The PDK used here is IHP SG13G2 with a modified .lib file: the timing, capacitance and power values were changed, while the .lef, .gds and wire RC files are unchanged. All results below are for the modified .lib, and differ from what the original PDK gives.

File: config.mk
export PLATFORM = ihp-sg13g2
export DESIGN_NAME = mac_mac_unit
export DESIGN_NICKNAME = d
export VERILOG_FILES = /design/src/rtl/mac_pkg.sv /design/src/rtl/mac_mul_add.sv /design/src/rtl/mac_mac_unit.sv
export SDC_FILE = /design/constraint.sdc
export NUM_CORES = 1
export LEC_CHECK = 0
export ABC_AREA = 0
export CAP_MARGIN = 30
export CORE_ASPECT_RATIO = 0.9
export CORE_UTILIZATION = 40
export CTS_BUF_LIST = sg13g2_buf_8
export DETAILED_ROUTE_END_ITERATION = 8
export DONT_BUFFER_PORTS = 1
export LIB_FILES = /design/modified/sg13g2_stdcell_typ_1p20V_25C.lib
export PLACE_DENSITY_LB_ADDON = 0.05
export SYNTH_ARGS = -nofsm -noshare
export SYNTH_HDL_FRONTEND = slang
export SYNTH_SLANG_ARGS = --single-unit
File: constraint.sdc
create_clock -name clk -period 4.35 [get_ports clk]
set_input_delay 0.435 -clock clk [delete_from_list [all_inputs] [get_ports clk]]
set_output_delay 0.435 -clock clk [all_outputs]
set_load 0.1 [all_outputs]
File: src/rtl/mac_pkg.sv
// Shared constants for the multiply-accumulate unit: operand widths and the
// encodings of the two feedback mux selects and the arithmetic mode.
package mac_pkg;

    localparam int IN_W  = 8;
    localparam int OUT_W = 17;

    localparam logic MUL_SEL_IN  = 1'b0;
    localparam logic MUL_SEL_FB  = 1'b1;

    localparam logic ADD_SEL_IN  = 1'b0;
    localparam logic ADD_SEL_ACC = 1'b1;

    localparam logic MODE_SOP    = 1'b0;
    localparam logic MODE_HORNER = 1'b1;

endpackage : mac_pkg

File: src/rtl/mac_mul_add.sv
// Combinational MAC datapath: operand feedback muxes, full-width multiply and
// add, then modulo wrap (Horner mode) or saturation (sum-of-products mode).
module mac_mul_add #(
    parameter int IN_W  = mac_pkg::IN_W,
    parameter int OUT_W = mac_pkg::OUT_W
) (
    input  logic [IN_W-1:0]  i_in_1,
    input  logic [IN_W-1:0]  i_in_2,
    input  logic [IN_W-1:0]  i_in_add,
    input  logic             i_mode,
    input  logic             i_mul_sel,
    input  logic             i_add_sel,
    input  logic [OUT_W-1:0] i_acc,
    output logic [OUT_W-1:0] o_next
);
    import mac_pkg::*;

    localparam int PROD_W = OUT_W + IN_W;
    localparam int SUM_W  = PROD_W + 1;

    logic [OUT_W-1:0]  w_op_a;
    logic [OUT_W-1:0]  w_addend;
    logic [PROD_W-1:0] w_prod;
    logic [SUM_W-1:0]  w_sum;
    logic              w_overflow;

    assign w_op_a   = (i_mul_sel == MUL_SEL_FB)  ? i_acc : {{(OUT_W-IN_W){1'b0}}, i_in_1};
    assign w_addend = (i_add_sel == ADD_SEL_ACC) ? i_acc : {{(OUT_W-IN_W){1'b0}}, i_in_add};

    // Widths are chosen so neither the product nor the sum can lose a carry.
    assign w_prod = PROD_W'(w_op_a) * PROD_W'(i_in_2);
    assign w_sum  = SUM_W'(w_prod) + SUM_W'(w_addend);

    assign w_overflow = |w_sum[SUM_W-1:OUT_W];

    assign o_next = (i_mode == MODE_HORNER) ? w_sum[OUT_W-1:0]
                  : (w_overflow ? {OUT_W{1'b1}} : w_sum[OUT_W-1:0]);

endmodule : mac_mul_add

File: src/rtl/mac_mac_unit.sv
// Multiply-accumulate unit top: a single result register fed by the
// combinational mac_mul_add datapath, with synchronous active-low reset.
module mac_mac_unit #(
    parameter int IN_W  = mac_pkg::IN_W,
    parameter int OUT_W = mac_pkg::OUT_W
) (
    input  logic             clk,
    input  logic             reset,
    input  logic [IN_W-1:0]  in_1,
    input  logic [IN_W-1:0]  in_2,
    input  logic [IN_W-1:0]  in_add,
    input  logic             mode,
    input  logic             mul_input_mux,
    input  logic             adder_input_mux,
    output logic [OUT_W-1:0] mac_output
);
    import mac_pkg::*;

    logic [OUT_W-1:0] r_acc;
    logic [OUT_W-1:0] w_next;

    mac_mul_add #(
        .IN_W  (IN_W),
        .OUT_W (OUT_W)
    ) u_mul_add (
        .i_in_1    (in_1),
        .i_in_2    (in_2),
        .i_in_add  (in_add),
        .i_mode    (mode),
        .i_mul_sel (mul_input_mux),
        .i_add_sel (adder_input_mux),
        .i_acc     (r_acc),
        .o_next    (w_next)
    );

    // NOTE: state updates use non-blocking assignment so every reader of r_acc
    // in this edge sees the pre-edge value; reset is sampled on the edge only.
    always_ff @(posedge clk) begin
        if (!reset) begin
            r_acc <= '0;
        end else begin
            r_acc <= w_next;
        end
    end

    assign mac_output = r_acc;

endmodule : mac_mac_unit

File: ihp-sg13g2_excerpts/config.mk
# Some lines of ihp-sg13g2/config.mk
# A value set with ?= is a default, which the design's own settings replace.
export DONT_USE_CELLS += \
sg13g2_lgcp_1 \
sg13g2_sighold \
sg13g2_slgcp_1 \
sg13g2_dfrbp_2
export IO_PLACER_V ?= Metal2
export IO_PLACER_H ?= Metal3
export MIN_ROUTING_LAYER    ?= Metal2
export MAX_ROUTING_LAYER    ?= Metal5
File: ihp-sg13g2_excerpts/tech.lef
# Some lines of ihp-sg13g2/lef/sg13g2_tech.lef
LAYER Metal2
  TYPE ROUTING ;
  DIRECTION VERTICAL ;
  PITCH 0.48 ;
  WIDTH 0.20 ;
END Metal2
LAYER Metal3
  TYPE ROUTING ;
  DIRECTION HORIZONTAL ;
  PITCH 0.42 ;
  WIDTH 0.20 ;
END Metal3
LAYER Metal4
  TYPE ROUTING ;
  DIRECTION VERTICAL ;
  PITCH 0.48 ;
  WIDTH 0.20 ;
END Metal4
LAYER Metal5
  TYPE ROUTING ;
  DIRECTION HORIZONTAL ;
  PITCH 0.42 ;
  WIDTH 0.20 ;
END Metal5
# Some lines of ihp-sg13g2/lef/sg13g2_stdcell.lef
SITE CoreSite
  CLASS CORE ;
  SIZE 0.48 BY 3.78 ;
END CoreSite
File: ihp-sg13g2_excerpts/setRC.tcl
# Some lines of ihp-sg13g2/setRC.tcl
# Resistance in kohm and capacitance in pF, per um of wire. Final timing uses extracted values instead.
set_layer_rc -layer Metal2 -resistance 2.53519E-03 -capacitance 1.69121E-04
set_layer_rc -layer Metal3 -resistance 1.54329E-03 -capacitance 1.82832E-04
set_layer_rc -layer Metal4 -resistance 6.31424E-04 -capacitance 1.66454E-04
set_layer_rc -layer Metal5 -resistance 6.84051E-04 -capacitance 8.57431E-05
set_wire_rc -signal -resistance 2.07259E-03 -capacitance 1.73072E-04
set_wire_rc -clock -resistance 2.48603E-03 -capacitance 1.44812E-04
File: ihp-sg13g2_excerpts/modified/cells.lib
/* Modified .lib (not the original IHP SG13G2 values) */
/* An excerpt, not the whole library; the values are the modified ones that the flow read. It holds,
   for a selection of cell families, the type with the most instances after synthesis of the first
   run. Some cells of the worst setup path after synthesis of the first run are included. Some of
   that path's arcs have their delay table, with only the index points near the path's slews and
   loads. Where several tables fit an arc's edges, the slowest sets its delay; tables that set no
   delay on this path are left out. The other tables are samples, cut to their first index points.
   Everything else is left out. */
/* /design/modified/sg13g2_stdcell_typ_1p20V_25C.lib (modified) */
library (sg13g2_stdcell_typ_1p20V_25C) {
  delay_model : table_lookup;
  capacitive_load_unit (1,pf);
  leakage_power_unit : "1pW";
  time_unit : "1ns";
  voltage_unit : "1V";
  nom_voltage : 1.2;
  power_lut_template (POWER_7x7ds1) {
    variable_1 : input_transition_time;
    variable_2 : total_output_net_capacitance;
  }
  lu_table_template (TIMING_DELAY_7x7ds1) {
    variable_1 : input_net_transition;
    variable_2 : total_output_net_capacitance;
  }
  cell (sg13g2_a21o_1) {
    area : 12.7008;
    pin (X) {
      direction : "output";
      function : "((A1*A2)+B1)";
      timing () {
        related_pin : "A1";
        timing_sense : positive_unate;
        timing_type : combinational;
        when : "!B1";
        cell_rise (TIMING_DELAY_7x7ds1) {
          index_1 ("0.174, 0.3294, 0.6408");
          index_2 ("0.001, 0.0234");
          values ( \
            "0.140646, 0.211866", \
            "0.17772, 0.250294", \
            "0.230046, 0.30772" \
          );
        }
      }
    }
    pin (A1) {
      direction : "input";
      capacitance : 0.00394049;
    }
    pin (A2) {
      direction : "input";
      capacitance : 0.00407064;
    }
    pin (B1) {
      direction : "input";
      capacitance : 0.00381586;
    }
  }
  cell (sg13g2_a21oi_1) {
    area : 9.072;
    cell_leakage_power : 54.949;
    pin (Y) {
      direction : "output";
      function : "!((A1*A2)+B1)";
    }
    pin (A1) {
      direction : "input";
      capacitance : 0.00437018;
    }
    pin (A2) {
      direction : "input";
      capacitance : 0.00442176;
    }
    pin (B1) {
      direction : "input";
      capacitance : 0.00417352;
    }
  }
  cell (sg13g2_and2_1) {
    area : 9.072;
    cell_leakage_power : 55.044;
    pin (X) {
      direction : "output";
      function : "(A*B)";
      timing () {
        related_pin : "A";
        timing_sense : positive_unate;
        timing_type : combinational;
        cell_rise (TIMING_DELAY_7x7ds1) {
          index_1 ("0.0186, 0.0966, 0.174");
          index_2 ("0.001, 0.0234");
          values ( \
            "0.0590048, 0.120223", \
            "0.0876536, 0.149738", \
            "0.106454, 0.169274" \
          );
        }
      }
    }
    pin (A) {
      direction : "input";
      capacitance : 0.00310192;
    }
    pin (B) {
      direction : "input";
      capacitance : 0.00309407;
    }
  }
  cell (sg13g2_buf_1) {
    area : 7.2576;
    cell_leakage_power : 57.3648;
    pin (X) {
      direction : "output";
      function : "A";
    }
    pin (A) {
      direction : "input";
      capacitance : 0.00269343;
    }
  }
  cell (sg13g2_buf_8) {
    area : 23.5872;
    pin (X) {
      direction : "output";
      function : "A";
      timing () {
        related_pin : "A";
        timing_sense : positive_unate;
        timing_type : combinational;
        cell_rise (TIMING_DELAY_7x7ds1) {
          index_1 ("0.0186, 0.0966, 0.174, 0.3294, 0.6408, 1.263");
          index_2 ("0.001, 0.1872");
          values ( \
            "0.0614574, 0.141582", \
            "0.103046, 0.184465", \
            "0.130104, 0.213682", \
            "0.169228, 0.257716", \
            "0.223172, 0.322171", \
            "0.29646, 0.414851" \
          );
        }
      }
    }
    pin (A) {
      direction : "input";
      capacitance : 0.0101933;
    }
  }
  cell (sg13g2_dfrbpq_1) {
    area : 48.9888;
    cell_leakage_power : 275.679;
    pin (Q) {
      direction : "output";
      function : "IQ";
      timing () {
        related_pin : "CLK";
        timing_sense : non_unate;
        timing_type : rising_edge;
        cell_rise (TIMING_DELAY_7x7ds1) {
          index_1 ("0.0186, 0.0966, 0.174");
          index_2 ("0.108, 0.18");
          values ( \
            "0.483661, 0.694789", \
            "0.523923, 0.735185", \
            "0.550941, 0.76212" \
          );
        }
      }
    }
    pin (CLK) {
      direction : "input";
      capacitance : 0.00401604;
    }
    pin (D) {
      direction : "input";
      capacitance : 0.00205845;
    }
    pin (RESET_B) {
      direction : "input";
      capacitance : 0.00737566;
    }
    ff (IQ,IQN) {
      clear : "RESET_B'";
      clocked_on : "CLK";
      next_state : "D";
    }
  }
  cell (sg13g2_inv_1) {
    area : 5.4432;
    cell_leakage_power : 35.2818;
    pin (Y) {
      direction : "output";
      function : "!(A)";
      timing () {
        related_pin : "A";
        timing_sense : negative_unate;
        timing_type : combinational;
        cell_rise (TIMING_DELAY_7x7ds1) {
          index_1 ("0.0186, 0.0966, 0.174");
          index_2 ("0.001, 0.0234, 0.039");
          values ( \
            "0.0275567, 0.113762, 0.171704", \
            "0.0533768, 0.170688, 0.230938", \
            "0.0662755, 0.21578, 0.283058" \
          );
        }
      }
    }
    pin (A) {
      direction : "input";
      capacitance : 0.00289612;
    }
  }
  cell (sg13g2_mux2_1) {
    area : 18.144;
    cell_leakage_power : 169.974;
    pin (X) {
      direction : "output";
      function : "(!S*A0)+(S*A1)";
      timing () {
        related_pin : "A1";
        timing_sense : positive_unate;
        timing_type : combinational;
        cell_fall (TIMING_DELAY_7x7ds1) {
          index_1 ("0.0186, 0.0966, 0.174");
          index_2 ("0.001, 0.0234");
          values ( \
            "0.121242, 0.21471", \
            "0.160844, 0.255546", \
            "0.190874, 0.288233" \
          );
        }
      }
    }
    pin (A0) {
      direction : "input";
      capacitance : 0.00358691;
    }
    pin (A1) {
      direction : "input";
      capacitance : 0.00372115;
    }
    pin (S) {
      direction : "input";
      capacitance : 0.0065149;
    }
  }
  cell (sg13g2_nand2_1) {
    area : 7.2576;
    cell_leakage_power : 33.3107;
    pin (Y) {
      direction : "output";
      function : "!(A*B)";
      timing () {
        related_pin : "B";
        timing_sense : negative_unate;
        timing_type : combinational;
        cell_fall (TIMING_DELAY_7x7ds1) {
          index_1 ("0.0186, 0.0966");
          index_2 ("0.001, 0.0234");
          values ( \
            "0.0252438, 0.092286", \
            "0.04298, 0.118843" \
          );
        }
      }
      internal_power () {
        related_pin : "B";
        rise_power (POWER_7x7ds1) {
          index_1 ("0.0186, 0.0966");
          index_2 ("0.001, 0.0234, 0.039");
          values ( \
            "0.00189897, 0.0020426, 0.00201857", \
            "0.00175046, 0.00191008, 0.00191514" \
          );
        }
      }
    }
    pin (A) {
      direction : "input";
      capacitance : 0.00323224;
    }
    pin (B) {
      direction : "input";
      capacitance : 0.00333549;
    }
  }
  cell (sg13g2_nor2_1) {
    area : 7.2576;
    cell_leakage_power : 48.9249;
    pin (Y) {
      direction : "output";
      function : "!(A+B)";
      timing () {
        related_pin : "A";
        timing_sense : negative_unate;
        timing_type : combinational;
        cell_rise (TIMING_DELAY_7x7ds1) {
          index_1 ("0.0186, 0.0966, 0.174");
          index_2 ("0.001, 0.0234, 0.039");
          values ( \
            "0.0536933, 0.221334, 0.336251", \
            "0.0839816, 0.261171, 0.376475", \
            "0.100439, 0.295931, 0.412705" \
          );
        }
      }
    }
    pin (A) {
      direction : "input";
      capacitance : 0.00398329;
    }
    pin (B) {
      direction : "input";
      capacitance : 0.00382397;
    }
  }
  cell (sg13g2_o21ai_1) {
    area : 9.072;
    cell_leakage_power : 75.984;
    pin (Y) {
      direction : "output";
      function : "!((A1+A2)*B1)";
      timing () {
        related_pin : "A1";
        timing_sense : negative_unate;
        timing_type : combinational;
        cell_rise (TIMING_DELAY_7x7ds1) {
          index_1 ("0.0186, 0.0966, 0.174");
          index_2 ("0.001, 0.0234");
          values ( \
            "0.0481259, 0.161011", \
            "0.0686508, 0.184343", \
            "0.0819965, 0.204311" \
          );
        }
      }
      internal_power () {
        related_pin : "B1";
        rise_power (POWER_7x7ds1) {
          index_1 ("0.0186, 0.0966, 0.174");
          index_2 ("0.001, 0.0234, 0.039");
          values ( \
            "0.00167436, 0.0021821, 0.00217457", \
            "0.00152273, 0.00194875, 0.00198728", \
            "0.00166932, 0.00180573, 0.00194054" \
          );
        }
      }
    }
    pin (A1) {
      direction : "input";
      capacitance : 0.00411329;
    }
    pin (A2) {
      direction : "input";
      capacitance : 0.00407553;
    }
    pin (B1) {
      direction : "input";
      capacitance : 0.00391575;
    }
  }
  cell (sg13g2_or2_1) {
    area : 9.072;
    cell_leakage_power : 52.8517;
    pin (X) {
      direction : "output";
      function : "(A+B)";
    }
    pin (A) {
      direction : "input";
      capacitance : 0.00357969;
    }
    pin (B) {
      direction : "input";
      capacitance : 0.00333082;
    }
  }
  cell (sg13g2_or4_1) {
    area : 14.5152;
    pin (X) {
      direction : "output";
      function : "(A+B+C+D)";
      timing () {
        related_pin : "C";
        timing_sense : positive_unate;
        timing_type : combinational;
        cell_fall (TIMING_DELAY_7x7ds1) {
          index_1 ("0.0186, 0.0966, 0.174");
          index_2 ("0.001, 0.0234");
          values ( \
            "0.119691, 0.182071", \
            "0.138143, 0.200983", \
            "0.153526, 0.216981" \
          );
        }
      }
    }
    pin (A) {
      direction : "input";
      capacitance : 0.00375238;
    }
    pin (B) {
      direction : "input";
      capacitance : 0.00362087;
    }
    pin (C) {
      direction : "input";
      capacitance : 0.00357337;
    }
    pin (D) {
      direction : "input";
      capacitance : 0.00345432;
    }
  }
  cell (sg13g2_tiehi) {
    area : 7.2576;
    cell_leakage_power : 37.743;
    pin (L_HI) {
      direction : "output";
      function : "1";
    }
  }
  cell (sg13g2_xnor2_1) {
    area : 14.5152;
    cell_leakage_power : 134.389;
    pin (Y) {
      direction : "output";
      function : "!(A^B)";
      timing () {
        related_pin : "B";
        timing_sense : non_unate;
        timing_type : combinational;
        cell_rise (TIMING_DELAY_7x7ds1) {
          index_1 ("0.0966, 0.174");
          index_2 ("0.001, 0.0234");
          values ( \
            "0.0988252, 0.283252", \
            "0.122075, 0.328151" \
          );
        }
      }
      internal_power () {
        related_pin : "B";
        rise_power (POWER_7x7ds1) {
          index_1 ("0.0186, 0.0966, 0.174");
          index_2 ("0.001, 0.0234");
          values ( \
            "0.00787511, 0.00784238", \
            "0.0075413, 0.00769737", \
            "0.00754682, 0.00771117" \
          );
        }
      }
    }
    pin (A) {
      direction : "input";
      capacitance : 0.00702724;
    }
    pin (B) {
      direction : "input";
      capacitance : 0.00636039;
    }
  }
}
Results with the modified .lib:
* Yosys cells after proc, flatten, opt, wreduce, memory -nomap -nowiden
Cells that the tools add are included.
** Operators by class
- Add/sub/neg operators :: 1
- Multiply operators :: 1
- Multiplexer cells :: 4
- Reductions and logical operators :: 1
** Operators with widths (number)
- $mux W17 :: 4
- $add A25 B17 Y26 :: 1
- $mul A17 B8 Y25 :: 1
- $reduce_or A9 Y1 :: 1
** Word-level totals
- Register bits after elaboration :: 17
- Input port bits :: 29
- Output and inout port bits :: 17
- Logic and storage cells :: 8

* Depth between registers and ports, before layout
Gate-level depths: netlist of the first run.
- Depth in word-level cells :: 6
- Depth in mapped cells :: 30

* Modules after synthesis
A second synthesis of the first run with hierarchy kept.
** Second synthesis, totals
- Cells, all modules :: 1375
- Area total of the unflattened synthesis :: 14644.5 µm²
** Modules (own cells, without submodules)
- mac_mul_add :: instances 1, cells each 1339, area each 13626.6 µm², sequential area each 0.0 µm²
- mac_mac_unit :: instances 1, cells each 36, area each 1017.9 µm², sequential area each 832.8 µm²

* Worst setup path after synthesis of the first run
No wires, ideal clock.
- Path kind :: register -> register
- From :: reg r_acc[6], in the netlist mac_output[6]
- To :: reg r_acc[10], in the netlist mac_output[10]
- Library setup time :: 0.148 ns
- Arrival :: 4.261 ns
- Path slack :: -0.059 ns
- Stages on the path, launching flop included :: 26
- Period minus slack after synthesis :: 4.409 ns
- Cells stage by stage :: dfrbpq_1 -> buf_8 -> mux2_2 -> buf_8 -> nand2_1 -> xnor2_1 -> xnor2_1 -> a21o_1 -> buf_2 -> xnor2_1 -> xnor2_1 -> xnor2_1 -> a221oi_1 -> o21ai_1 -> a21o_2 -> a221oi_1 -> a21o_2 -> nand2_2 -> mux2_1 -> mux2_1 -> or4_1 -> a221oi_1 -> a21o_2 -> buf_16 -> buf_16 -> a21oi_2
** On the way
- Cells in the longest elaborated chain, start to end :: 6
- Elaborated cells between the ends (all ways) :: 7
** RTL lines
- start: declaration :: RTL line mac_mac_unit.sv:19 : logic [OUT_W-1:0] r_acc;
- start signal: assignment :: RTL line mac_mac_unit.sv:42 : r_acc <= w_next;
- $mux W17 :: RTL line mac_mul_add.sv:27 : assign w_op_a = (i_mul_sel == MUL_SEL_FB) ? i_acc : {{(OUT_W-IN_W){1'b0}}, i_in_1};
- $mul A17 B8 Y25 :: RTL line mac_mul_add.sv:31 : assign w_prod = PROD_W'(w_op_a) * PROD_W'(i_in_2);
- $add A25 B17 Y26 (*) :: RTL line mac_mul_add.sv:32 : assign w_sum = SUM_W'(w_prod) + SUM_W'(w_addend);
- $reduce_or A9 Y1 :: RTL line mac_mul_add.sv:34 : assign w_overflow = |w_sum[SUM_W-1:OUT_W];
- $mux W17 :: RTL line mac_mul_add.sv:37 : : (w_overflow ? {OUT_W{1'b1}} : w_sum[OUT_W-1:0]);
- $mux W17 (*) :: RTL line mac_mul_add.sv:36 : assign o_next = (i_mode == MODE_HORNER) ? w_sum[OUT_W-1:0]
Mark *: on every way between the ends. The rest lies on a longest branch, timed or not.
A chain may end at the register's enable or synchronous reset.

* Worst setup path in the final report of the first run
- From :: in mul_input_mux
- To :: reg r_acc[12], in the netlist mac_output[12]
** On the way
- Cells in the longest elaborated chain, start to end :: 6
** RTL lines
- start: declaration :: RTL line mac_mac_unit.sv:13 : input logic mul_input_mux,
- $mux W17 (*) :: RTL line mac_mul_add.sv:27
- $mul A17 B8 Y25 (*) :: RTL line mac_mul_add.sv:31
- $add A25 B17 Y26 (*) :: RTL line mac_mul_add.sv:32
- $reduce_or A9 Y1 :: RTL line mac_mul_add.sv:34
- $mux W17 :: RTL line mac_mul_add.sv:37
- $mux W17 (*) :: RTL line mac_mul_add.sv:36
Marked as above.

* Cells and area after synthesis of the first run, for the excerpt's cell types
** Cells by type
- nand2_1 :: number 203, area of all instances 1473.3 µm²
- xnor2_1 :: number 139, area of all instances 2017.6 µm²
- o21ai_1 :: number 134, area of all instances 1215.6 µm²
- a21oi_1 :: number 96, area of all instances 870.9 µm²
- nor2_1 :: number 88, area of all instances 638.7 µm²
- and2_1 :: number 62, area of all instances 562.5 µm²
- inv_1 :: number 39, area of all instances 212.3 µm²
- a21o_1 :: number 37, area of all instances 469.9 µm²
- buf_1 :: number 29, area of all instances 210.5 µm²
- or2_1 :: number 24, area of all instances 217.7 µm²
- mux2_1 :: number 23, area of all instances 417.3 µm²
- buf_8 :: number 18, area of all instances 424.6 µm²
- dfrbpq_1 :: number 17, area of all instances 832.8 µm²
- or4_1 :: number 7, area of all instances 101.6 µm²
- tiehi :: number 1, area of all instances 7.3 µm²
- other types (32) :: number 449, area of all instances 5744.7 µm²
- all cells :: number 1366, area of all instances 15417.2 µm²

* Worst setup path after synthesis of the first run, arc by arc
No wires, ideal clock.
** Launch
- Path kind :: register -> register
- Launch clock arrival :: 0.0000 ns
** Arc by arc
- dfrbpq_1 :: timing arc CLK->Q, transitions rise->rise, input slew 0.0000 ns, fanout 2, output load 0.1104 pF, cell delay 0.4810 ns
- buf_8 :: timing arc A->X, transitions rise->rise, input slew 0.4789 ns, fanout 7, output load 0.0268 pF, cell delay 0.2081 ns
- mux2_2 :: timing arc A1->X, transitions rise->rise, input slew 0.0512 ns, fanout 1, output load 0.0104 pF, cell delay 0.1457 ns
- buf_8 :: timing arc A->X, transitions rise->rise, input slew 0.0547 ns, fanout 7, output load 0.0440 pF, cell delay 0.0994 ns
- nand2_1 :: timing arc B->Y, transitions rise->fall, input slew 0.0403 ns, fanout 2, output load 0.0110 pF, cell delay 0.0612 ns
- xnor2_1 :: timing arc A->Y, transitions fall->rise, input slew 0.0536 ns, fanout 1, output load 0.0064 pF, cell delay 0.1297 ns
- xnor2_1 :: timing arc B->Y, transitions rise->rise, input slew 0.1114 ns, fanout 4, output load 0.0226 pF, cell delay 0.2850 ns
- a21o_1 :: timing arc A1->X, transitions rise->rise, input slew 0.2847 ns, fanout 1, output load 0.0032 pF, cell delay 0.1740 ns
- buf_2 :: timing arc A->X, transitions rise->rise, input slew 0.0360 ns, fanout 5, output load 0.0241 pF, cell delay 0.1099 ns
- xnor2_1 :: timing arc A->Y, transitions rise->rise, input slew 0.0663 ns, fanout 1, output load 0.0064 pF, cell delay 0.1420 ns
- xnor2_1 :: timing arc B->Y, transitions rise->rise, input slew 0.1285 ns, fanout 4, output load 0.0197 pF, cell delay 0.2699 ns
- xnor2_1 :: timing arc A->Y, transitions rise->fall, input slew 0.2595 ns, fanout 4, output load 0.0182 pF, cell delay 0.2760 ns
- [... 2 more ...]
- a21o_2 :: timing arc A2->X, transitions fall->fall, input slew 0.0715 ns, fanout 1, output load 0.0043 pF, cell delay 0.1515 ns
- a221oi_1 :: timing arc B2->Y, transitions fall->rise, input slew 0.0326 ns, fanout 5, output load 0.0196 pF, cell delay 0.2760 ns
- a21o_2 :: timing arc A1->X, transitions rise->rise, input slew 0.3072 ns, fanout 3, output load 0.0143 pF, cell delay 0.2074 ns
- nand2_2 :: timing arc B->Y, transitions rise->fall, input slew 0.0547 ns, fanout 1, output load 0.0065 pF, cell delay 0.0412 ns
- mux2_1 :: timing arc S->X, transitions fall->fall, input slew 0.0274 ns, fanout 1, output load 0.0037 pF, cell delay 0.1494 ns
- mux2_1 :: timing arc A1->X, transitions fall->fall, input slew 0.0471 ns, fanout 1, output load 0.0035 pF, cell delay 0.1462 ns
- or4_1 :: timing arc C->X, transitions fall->fall, input slew 0.0465 ns, fanout 1, output load 0.0040 pF, cell delay 0.1348 ns
- a221oi_1 :: timing arc C1->Y, transitions fall->rise, input slew 0.0327 ns, fanout 1, output load 0.0042 pF, cell delay 0.0893 ns
- a21o_2 :: timing arc A2->X, transitions rise->rise, input slew 0.1213 ns, fanout 1, output load 0.0206 pF, cell delay 0.1643 ns
- buf_16 :: timing arc A->X, transitions rise->rise, input slew 0.0596 ns, fanout 8, output load 0.0750 pF, cell delay 0.0996 ns
- buf_16 :: timing arc A->X, transitions rise->rise, input slew 0.0375 ns, fanout 10, output load 0.0835 pF, cell delay 0.0897 ns
- a21oi_2 :: timing arc A1->Y, transitions rise->fall, input slew 0.0388 ns, fanout 1, output load 0.0021 pF, cell delay 0.0452 ns
** At the end point
- Arrival :: 4.2610 ns
- Required time :: 4.2018 ns
- Path slack :: -0.0591 ns

Results with the modified .lib:
==> results of run 1 <==
[worst register-to-register path, stage delays in order (launching register included)]
cell      delay, ns
dfrbpq_1       0.36
buf_1          0.30
nand2_1        0.09
xor2_1         0.15
a22oi_1        0.12
xnor2_1        0.15
buf_2          0.14
a21o_1         0.10
nand2_1        0.09
xnor2_1        0.27
xnor2_1        0.21
buf_2          0.16
buf_1          0.14
o21ai_1        0.07
a21oi_2        0.09
buf_1          0.10
a21o_2         0.15
buf_1          0.11
a21oi_1        0.07
a21o_2         0.18
nand2_2        0.03
mux2_1         0.19
mux2_1         0.16
or4_1          0.12
a221oi_1       0.10
a21o_2         0.19
buf_8          0.13
a21oi_1        0.06
[layout make-up]
cell class | count | area [µm²]
timing repair buffer | 269 | 2290
sequential | 17 | 842
inverter | 42 | 245
multi-input combinational | 1198 | 12600
clock buffer | 5 | 118
clock inverter | 3 | 16.3
fill | 2522 | 21200
tie | 17 | 123
[cell families (layout without fill, tap and decap cells)]
kind of cell | Yosys count | after routing | share of synthesized area, %
compound gates | 378 | 378 | 26.1
xor+xnor | 189 | 189 | 17.8
buf+inv | 150 | 319 | 12.9
flops | 17 | 17 | 5.40
mux | 27 | 27 | 3.22
other cells | 1 | 17 | 0.0471
simple gates | 604 | 604 | 34.6
[per-layer routing]
metal   global-route usage [%]  up-vias  share of wire, %
Metal3                    17.6      207                50
Metal2                    21.2     4492                47
Metal5                       0        -             0.050
Metal1                       -     5069                 -
Metal4                  0.0329        3               3.3
[cell usage after synthesis (5+ instances only)]
library cell  count  area, µm²
o21ai_1         134       1220
nor2b_1          21        191
buf_16           12        544
a21oi_1          96        871
nor3_1           18        163
a21oi_2          22        319
and3_1           17        216
nor2_1           88        639
buf_4            21        305
a22oi_1          41        445
or4_1             7        102
inv_1            39        212
mux2_1           23        417
and2_1           62        562
nand3_1          44        399
buf_2            27        245
a221oi_1         43        624
buf_8            18        425
xor2_1           50        726
dfrbpq_1         17        833
nand2_2          19        207
nand2b_1         22        200
or2_1            24        218
nand4_1          29        316
a21o_1           37        470
or3_1            14        178
buf_1            29        210
xnor2_1         139       2020
a21o_2            5       72.6
and4_1            6       87.1
nand2_1         203       1470
nand3b_1          7       88.9
[how the worst min path moves through the flow]
stage	slack [ns]	start	cells after the start	to
after detailed placement	0.55	reset	2	mac_output[16]$_SDFF_PN0_
after global placement	0.55	reset	2	mac_output[16]$_SDFF_PN0_
after global routing	0.37	reset	2	mac_output[16]$_SDFF_PN0_
after floorplan	0.58	reset	2	mac_output[0]$_SDFF_PN0_
after CTS	0.37	reset	2	mac_output[16]$_SDFF_PN0_
final	0.38	reset	2	mac_output[16]$_SDFF_PN0_
[through the flow]
| stage | setup TNS, ns | util [%] | hold slack [ns] |
|---|---|---|---|
| 6_report | 0 | 43.4 | 0.377 |
| 5_1_grt | -2.67 | 43.4 | 0.366 |
| 4_1_cts | 0 | 42.4 | 0.371 |
| 3_5_place_dp | -2.27 | 42.0 | 0.553 |
| 3_3_place_gp | -1.81 | 42.0 | 0.552 |
| 2_1_floorplan | 0 | - | 0.580 |
[what timing repair did]
item                       in CTS  in global routing
resized for setup               1                 27
gates cloned                    0                  0
setup buffers                   0                 33
setup endpoints to repair      12                 17
pin swaps                       0                 44
hold buffers                    0                  0
==> summary.md, run 1 <==
| Metric | Value |
|---|---|
| Slowest Stage Delay on Critical Path | 0.29 ns |
| Clock Tree Root | buf_8 |
| Cts bufs inserted | 5 |
| Mapped Cells | between 1000 and 1500 |
| Post-route ant nets | 0 |
| CP Capture Type | flop |
| Fin. Hold Viols | 0 |
| Sequential element share of the synthesized area | 5.40% |
| WL Metal4 | 1.30 mm |
| Setup crit start | mul_input_mux |
| Die extent in y | 221 µm |
| Vias | 9771 |
| Cell Rows | between 40 and 50 |
| Clk slew on worst S/H paths | 0.03 ns |
| RR Startpoint | mac_output[8]$_SDFF_PN0_ |
| Worst path arrival time | 4.22 ns |
| GRT Total Usage | 9.64% |
| Dpl hpwl | about 31 mm |
| Reg2reg path depth | 27 |
| Skew-Pair Late Insertion Delay | ~0.16 ns |
| Max Slew Vio Count | 0 |
| CP top delay family | compound AO/OA/AOI/OAI gates |
| Synth unique cells | 47 |
| Initial drt markers | 468 |
| Nets | 1579 |
| Ys flop type | dfrbpq_1 |
| Clock Skews | between 0.0005 and 0.0006 ns |
| Placed cells | 1510 |
| PortBufs | 0 |
| Most frequent cells in the layout | buf_1, nand2_1, xnor2_1 |
| Final period util | 96.6% |
| Least-Margin Pin Slew | around 0.6 ns |
| CP bufs+invs | 7 |
| Htree depth | 2 |
| Cell Area, Placed | 0.0157 mm² |
| DR WL Metal3 | 19.9 mm |
| Max-Cap Viols | 0 |
| Synthesized area per cell | 11.3 µm² |
| Avg WL per Cell | roughly 26 µm |
| CTS sink cnt | 17 |
| Routability Congestion | 0.457 |
| CP Depth | 27 |
| Layout area overhead | 5.50% |
| Global route total overflow | 0 |
| R2R Path End | mac_output[12]$_SDFF_PN0_ |
| TritonCTS clock tree | done |
| Detailed Routing Iterations Pass 1 | 5 |
| Status | complete, no violations |
| Slowest stage cell, crit path | xnor2_1 |
| Post-Layout Cell Count | 1551 |
| CTS Buffer Depth | 2 |
| Worst slack, placed | -0.151 ns |
| Largest net degree at the start of global routing | 84 |
| Diodes inserted | 0 |
| Post-Route WL | 39.8 mm |
| DRC Markers | 0 |
| Yosys reg bits | 17 |
| Final min period | 4.20 ns |
| Final setup vio count | 0 |
| Final worst slack | approximately 0.15 ns |
| Wl on Metal2 | 18.5 mm |
| Worst Path Required | 4.37 ns |
| Die area | 0.0535 mm² |
| Crit path capture | mac_output[12]$_SDFF_PN0_ |
| Vias in the first global route | between 9000 and 10000 |
| Mapped cell area | 0.0154 mm² |
| Crit-path max FO | 83 |
| Share of layout cells above drive strength 1 | 9.67% |
| Core area | ~0.037 mm² |
| RSZ-0062 raised after global routing | true |
| Crit Path Class | in -> reg |
| Yosys warnings | 1 |
| Worst setup SP type | input port |
| Final instance area | 0.0163 mm² |
| Max reg flops | 17 |
| Tapcells inserted | 0 |
| Number of top-level pins | 46 |
| Max Fclk | 238 MHz |
| Register-to-register setup slack | 0.17 ns |
| Max-fanout violation count | 0 |
| Most common cell on crit path | buf_1 |
| HP Class | in -> reg |
| Most common cell after layout, fill and taps aside | buf_1 |
| Vias per cell | 6.30 |
| Die width | 242 µm |
| Max transition margin | between 70 and 80% |
| Starting density of the core | 41.2% |
| Initial antenna violation count | 0 |
| Global-route wire length before repair | a little over 60 mm |
Power of run 1 is left out: the tool's default activity adds up to more than one toggle a clock period on the data nets, which glitch-free logic cannot reach.
==> run 2, diff against run 1 <==
CTS_BUF_LIST = default   (was sg13g2_buf_8)
SETUP_SLACK_MARGIN = 0.1   (was default)
Results with the modified .lib:
==> run 2 against run 1 <==
Final area fell by 0.96%. Fmax fell by 1.1%. Routed wire length fell by 1.8%. Count of clock-buffer cells in the layout rose by 3. Via count fell by 3.1%. Sequential cell count did not move. Non-clock buffer count fell by 15. First-iteration DRC count fell by 14%. Critical path depth fell by 1. Die area did not move. Highest routed layer is now Metal4.
==> summary.md, run 2 (synthesis gave the netlist of run 1 again) <==
| Metric | Value |
|---|---|
| Worst slack, placed | -0.336 ns (-0.185 ns) |
| Worst min-delay path startpoint | reset |
| HP Class | in -> reg |
| Final worst slack | 0.0973 ns (-0.0486 ns) |
| Status | complete, no violations |
| Crit-path max FO | 83 (unchanged) |
| Wl on Metal2 | 18.2 mm (-1.9%) |
| Post-route setup TNS | 0 ns (unchanged) |
| Detailed Routing Iterations Pass 1 | 4 (-1) |
| Max reg flops | 17 (unchanged) |
| Htree depth | 2 (unchanged) |
| Core area | 0.0374 mm² (unchanged) |
| Vias | 9470 (-3.1%) |
| Final period util | 97.8% (+1.1 points) |
| Max transition margin | 76.8% (+0.52 points) |
| Share of layout cells above drive strength 1 | 10.4% (+0.75 points) |
| Largest net degree at the start of global routing | 84 (unchanged) |
| DR WL Metal3 | 20.0 mm (+0.63%) |
| Cts bufs inserted | 5 (unchanged) |
| WL Metal4 | 843 µm (-35%) |
| Fill count | 2521 (-0.040%) |
| Skew-Pair Late Insertion Delay | 0.16 ns (about the same) |
| CTS sink cnt | 17 (unchanged) |
| Cell Rows | 48 (unchanged) |
| Global-route wire length before repair | 60.4 mm (-0.29%) |
| Crit Path Class | in -> reg |
| Worst Path Required | 4.37 ns (about the same) |
| Vias in the first global route | 9483 (-0.21%) |
| Clock Skews | 0.000965 ns (+0.000421 ns) |
| Least-Margin Pin Slew | 0.581 ns (-0.0130 ns) |
| Post-route ant nets | 0 (unchanged) |
| Starting density of the core | 41.2% (unchanged) |
| Most frequent cells in the layout | nand2_1, buf_1, xnor2_1 |
| Slowest stage cell, crit path | mux2_2 |
| Post-Route WL | 39.1 mm (-1.8%) |
| PortBufs | 0 (unchanged) |
| Die extent in y | 221 µm (unchanged) |
| Final setup vio count | 0 (unchanged) |
| TritonCTS clock tree | done |
| Avg WL per Cell | 25.4 µm (-0.81%) |
| RR Startpoint | mac_output[9]$_SDFF_PN0_ |
| Fin. Hold Viols | 0 (unchanged) |
| Diodes inserted | 0 (unchanged) |
| Max-fanout violation count | 0 (unchanged) |
| Die width | 242 µm (unchanged) |
| Die area | 0.0535 mm² (unchanged) |
| Most common cell after layout, fill and taps aside | nand2_1 |
| Setup crit start | mul_input_mux |
| Final min period | 4.25 ns (+0.0486 ns) |
| Worst path arrival time | 4.27 ns (+0.05 ns) |
| Worst setup SP type | input port |
| CTS Buffer Depth | 2 (unchanged) |
| RSZ-0062 raised after global routing | true |
| Number of top-level pins | 46 (unchanged) |
| Initial drt markers | 404 (-14%) |
| Max Slew Vio Count | 0 (unchanged) |
| Most common cell on crit path | xnor2_1 |
| CTS Hold Bufs | 0 (unchanged) |
| CP Capture Type | flop |
| Layout area overhead | 4.48% |
| DRC Markers | 0 (unchanged) |
| Clk slew on worst S/H paths | 0.03 ns (about the same) |
| Register area | 849 µm² (+0.86%) |
| GRT Total Usage | 9.55% (-0.089 points) |
| Area occupied by multi-input gates | 0.0126 mm² (about the same) |
| Max-Cap Viols | 0 (unchanged) |
| Dpl hpwl | 31.2 mm (-0.73%) |
| Max Fclk | 235 MHz (-1.1%) |
| Slowest Stage Delay on Critical Path | 0.32 ns (+0.03 ns) |
| Routability Congestion | 0.457 (-0.11%) |
| Clock Tree Root | buf_8 |
| Global route total overflow | 0 (unchanged) |
| Vias per cell | 6.17 (-2.1%) |
| Nets | 1564 (-0.95%) |
| Initial antenna violation count | 0 (unchanged) |
| Tapcells inserted | 0 (unchanged) |
run 2: cell types whose count changed in the layout (fill, tap and decap cells not counted), sizes merged:
cell  change
buf      -12
inv       -3
run 2: worst paths after layout:
kind | to | slack [ns] | cells past startpoint
worst max-delay path | mac_output[6]$_SDFF_PN0_ | 0.1 | 26
worst min-delay path | mac_output[2]$_SDFF_PN0_ | 0.38 | 2
worst max register to register | mac_output[6]$_SDFF_PN0_ | 0.14 | 25
worst min register to register | mac_output[1]$_SDFF_PN0_ | 0.68 | 3
run 2: routing by layer:
layer / part of all wire, % / up-vias / track usage, %
Metal5: 0 / - / 0
Metal4: 2.2 / 0 / 0.247
Metal2: 47 / 4281 / 20.0
Metal3: 51 / 156 / 18.1
Metal1: - / 5033 / -
run 2: through the flow:
stage / utilization [%] / area, µm² / instances / hold WS [ns]
after floorplan: - / 15600 / 1382 / 0.580
after global placement: 41.6 / 15600 / 1491 / 0.560
after detailed placement: 41.6 / 15600 / 1491 / 0.565
after CTS: 42.5 / 15900 / 1517 / 0.385
after global routing: 43.0 / 16100 / 1536 / 0.382
final: 43.0 / 16100 / 1536 / 0.383
run 2: what timing repair did:
item                                    in CTS  in global routing
pin swaps                                   28                 32
endpoints found under the hold margin        0                  0
gates resized for setup                      9                 11
cloned                                       0                  0
endpoints found under the setup margin      17                 17
setup buffers                               18                 19
run 2: final cells by class:
| class | count | area share (%) |
|---|---|---|
| clock buffers | 8 | 1.00 |
| inverters | 42 | 1.50 |
| multi-input cells | 1198 | 78.4 |
| flip-flops and latches | 17 | 5.27 |
| tie cells | 17 | 0.766 |
| repair buffers | 254 | 13.1 |
run 2: critical path: cells and delay by family:
family                    cells  cell delay (ns)
AOI/OAI and AO/OA            12             1.53
xor gates and xnor gates      4             0.74
buffers and inverters         5             0.72
muxes                         3             0.62
and+or+nand+nor               2             0.18
Power of run 2 is left out for the same reason.
==> run 3, diff against run 2 <==
CAP_MARGIN = 20   (was 30)
clock period = 5.5 ns   (was 4.35 ns; I/O delays follow)
Results with the modified .lib:
==> run 3 against run 2 <==
Non-clock buffer count is 197 lower. Die area stayed put. First-iteration DRC count is 2.7% higher. Critical path depth is 2 lower. Global-route usage is 0.18 points lower. Utilization is 4.6 points lower. Register-to-register slack better by 0.49 ns. Final area is 11% lower. Sequential share of layout area is 0.51 points higher. Sequential cell count stayed put. Setup slack better by 0.49 ns.
==> summary.md, run 3 (synthesis gave the netlist of run 1 again) <==
| Metric | Value |
|---|---|
| R2R Path End | mac_output[1]$_SDFF_PN0_ |
| Slowest stage cell, crit path | xor2_1 |
| WL Metal4 | 864 µm (+2.5%) |
| Worst slack, placed | 0.249 ns (+0.585 ns) |
| CTS sink cnt | 17 (unchanged) |
| CP Depth | 24 (-7.7%) |
| Vias | 8922 (-5.8%) |
| Slowest Stage Delay on Critical Path | 0.43 ns (+0.11 ns) |
| Most frequent cells in the layout | nand2_1, xnor2_1, o21ai_1 |
| DR WL Metal3 | 19.3 mm (-3.6%) |
| Status | complete, no violations |
| Vias per cell | 6.66 (+8.1%) |
| CTS Buffer Depth | 2 (unchanged) |
| RR Startpoint | mac_output[4]$_SDFF_PN0_ |
| DRC Markers | 0 (unchanged) |
| Skew-Pair Late Insertion Delay | 0.16 ns (about the same) |
| Worst Path Required | 5.52 ns (+1.15 ns) |
| RSZ-0062 raised after global routing | false |
| Cell Area, Placed | 0.0141 mm² (-9.2%) |
| Die extent in y | 221 µm (unchanged) |
| Die area | 0.0535 mm² (unchanged) |
| Final instance area | 0.0144 mm² (-11%) |
| CP Capture Type | flop |
| Post-route setup TNS | 0 ns (unchanged) |
| Register-to-register setup slack | 0.63 ns (+0.49 ns) |
| Crit Path Class | in -> reg |
| Final core utilization | 38.4% (-4.6 points) |
| Fin. Hold Viols | 0 (unchanged) |
| Wl on Metal2 | 18.2 mm (+0.26%) |
| Crit-path max FO | 83 (unchanged) |
| Core area | 0.0374 mm² (unchanged) |
| Lkg Pwr | 0.935 µW |
| Starting density of the core | 41.2% (unchanged) |
| Power per cell area | 275 mW/mm² |
| Clk slew on worst S/H paths | 0.03 ns (about the same) |
| Layout area overhead | -6.64% |
| Setup crit start | mul_input_mux |
| Most common cell on crit path | a221oi_1 |
| Number of top-level pins | 46 (unchanged) |
| Worst setup SP type | input port |
| Post-route ant nets | 0 (unchanged) |
| Vias in the first global route | 8665 (-8.6%) |
| Cts bufs inserted | 5 (unchanged) |
| Peak VDD IR | 11.3 mV |
| Final min period | 4.91 ns |
| Max transition margin | 71.6% (-5.3 points) |
| Overall Power | 3960 µW |
| Final worst slack | 0.586 ns (+0.489 ns) |
| Cell Rows | 48 (unchanged) |
| Diodes inserted | 0 (unchanged) |
| Max reg flops | 17 (unchanged) |
| Avg WL per Cell | 28.7 µm (+13%) |
| Max-fanout violation count | 0 (unchanged) |
| GRT Total Usage | 9.37% (-0.18 points) |
| Post-Route WL | 38.4 mm (-1.7%) |
| Routability Congestion | 0.460 (+0.57%) |
| Detailed Routing Iterations Pass 1 | 4 (unchanged) |
| Most common cell after layout, fill and taps aside | nand2_1 |
| Max Fclk | 204 MHz |
| Worst-path cell chain | mux2_1 -> buf_2 -> buf_1 -> nand4_1 -> a21oi_1 -> a21oi_1 -> nor2b_2 -> xor2_1 -> a221oi_1 -> nor3_1 -> a22oi_1 -> a221oi_1 -> o21ai_1 -> a21o_2 -> a221oi_1 -> a21o_2 -> nand2_2 -> mux2_1 -> mux2_1 -> or4_1 -> a221oi_1 -> a21o_2 -> buf_2 -> a21oi_2 |
| PortBufs | 0 (unchanged) |
| Worst path arrival time | 4.94 ns (+0.67 ns) |
| Largest net degree at the start of global routing | 84 (unchanged) |
| Tapcells inserted | 0 (unchanged) |
| CP bufs+invs | 3 (-2) |
| Final setup vio count | 0 (unchanged) |
| Die width | 242 µm (unchanged) |
| Htree depth | 2 (unchanged) |
| Initial antenna violation count | 0 (unchanged) |
| Global-route wire length before repair | 58.4 mm (-3.3%) |
| Dpl hpwl | 30.2 mm (-3.2%) |
| Clock Tree Root | buf_8 |
| HP Class | in -> reg |
| Clock Skews | 0.00136 ns (+0.000394 ns) |
| Initial drt markers | 415 (+2.7%) |
| Crit path capture | mac_output[1]$_SDFF_PN0_ |
| Global route total overflow | 0 (unchanged) |
| TritonCTS clock tree | done |
| Least-Margin Pin Slew | 0.713 ns (+0.132 ns) |
| Max-Cap Viols | 0 (unchanged) |
| CP top delay family | compound AO/OA/AOI/OAI gates |
| Max Slew Vio Count | 0 (unchanged) |
| Nets | 1367 (-13%) |
| Share of layout cells above drive strength 1 | 7.24% (-3.2 points) |
| Reg2reg path depth | 22 (-12%) |
| Final period util | 89.3% |
| Top routing layer in use | Metal4 |
-- run 3: how the worst min path moves through the flow --
stage / endpoint / slack (ns) / depth (start not counted) / start
finish: mac_output[10]$_SDFF_PN0_ / 0.52 / 2 / reset
global placement: mac_output[15]$_SDFF_PN0_ / 0.71 / 2 / reset
floorplan: mac_output[0]$_SDFF_PN0_ / 0.69 / 2 / reset
detailed placement: mac_output[15]$_SDFF_PN0_ / 0.71 / 2 / reset
global route: mac_output[10]$_SDFF_PN0_ / 0.53 / 2 / reset
CTS: mac_output[10]$_SDFF_PN0_ / 0.53 / 2 / reset
-- run 3: cell type report --
class                      instances  area, µm²
inverter                          42        241
sequential                        17        833
clock buffer                       8        161
fill                            2593      23100
multi-input combinational       1198      12600
timing repair buffer              57        443
tie                               17        123
-- run 3: what timing repair did --
action                     in CTS  in global routing
resized for setup               0                  0
hold buffers                    0                  0
setup endpoints to repair       0                 16
setup buffers                   0                 12
-- run 3: routing by layer --
| layer | vias to the layer above | GRT usage, % |
|---|---|---|
| Metal3 | 170 | 17.0 |
| Metal2 | 4114 | 20.7 |
| Metal4 | 0 | 0 |
| Metal5 | - | 0 |
| Metal1 | 4638 | - |
-- run 3: per-stage QoR --
stage	std cells	hold slack [ns]
after floorplan	1382	0.695
after global placement	1319	0.712
after detailed placement	1319	0.710
after CTS	1327	0.529
after global routing	1339	0.531
final	1339	0.524
-- run 3: power by group --
part / switching [µW] / internal (µW) / total (µW)
Clock: 43.0 / 77.8 / 122
Combinational: 2380 / 1190 / 3570
Sequential: 104 / 168 / 272
-- run 3: worst reg2reg max path: cells and delay by family (launching register included) --
family	cells	stage delay (ns)
flip-flops	1	0.22
AND/OR/NAND/NOR	5	0.65
AO/OA/AOI/OAI	10	1.90
buffers and inverters	2	0.69
multiplexers	2	0.31
XOR/XNOR	3	0.95
Power figures use the tool's default switching activity.
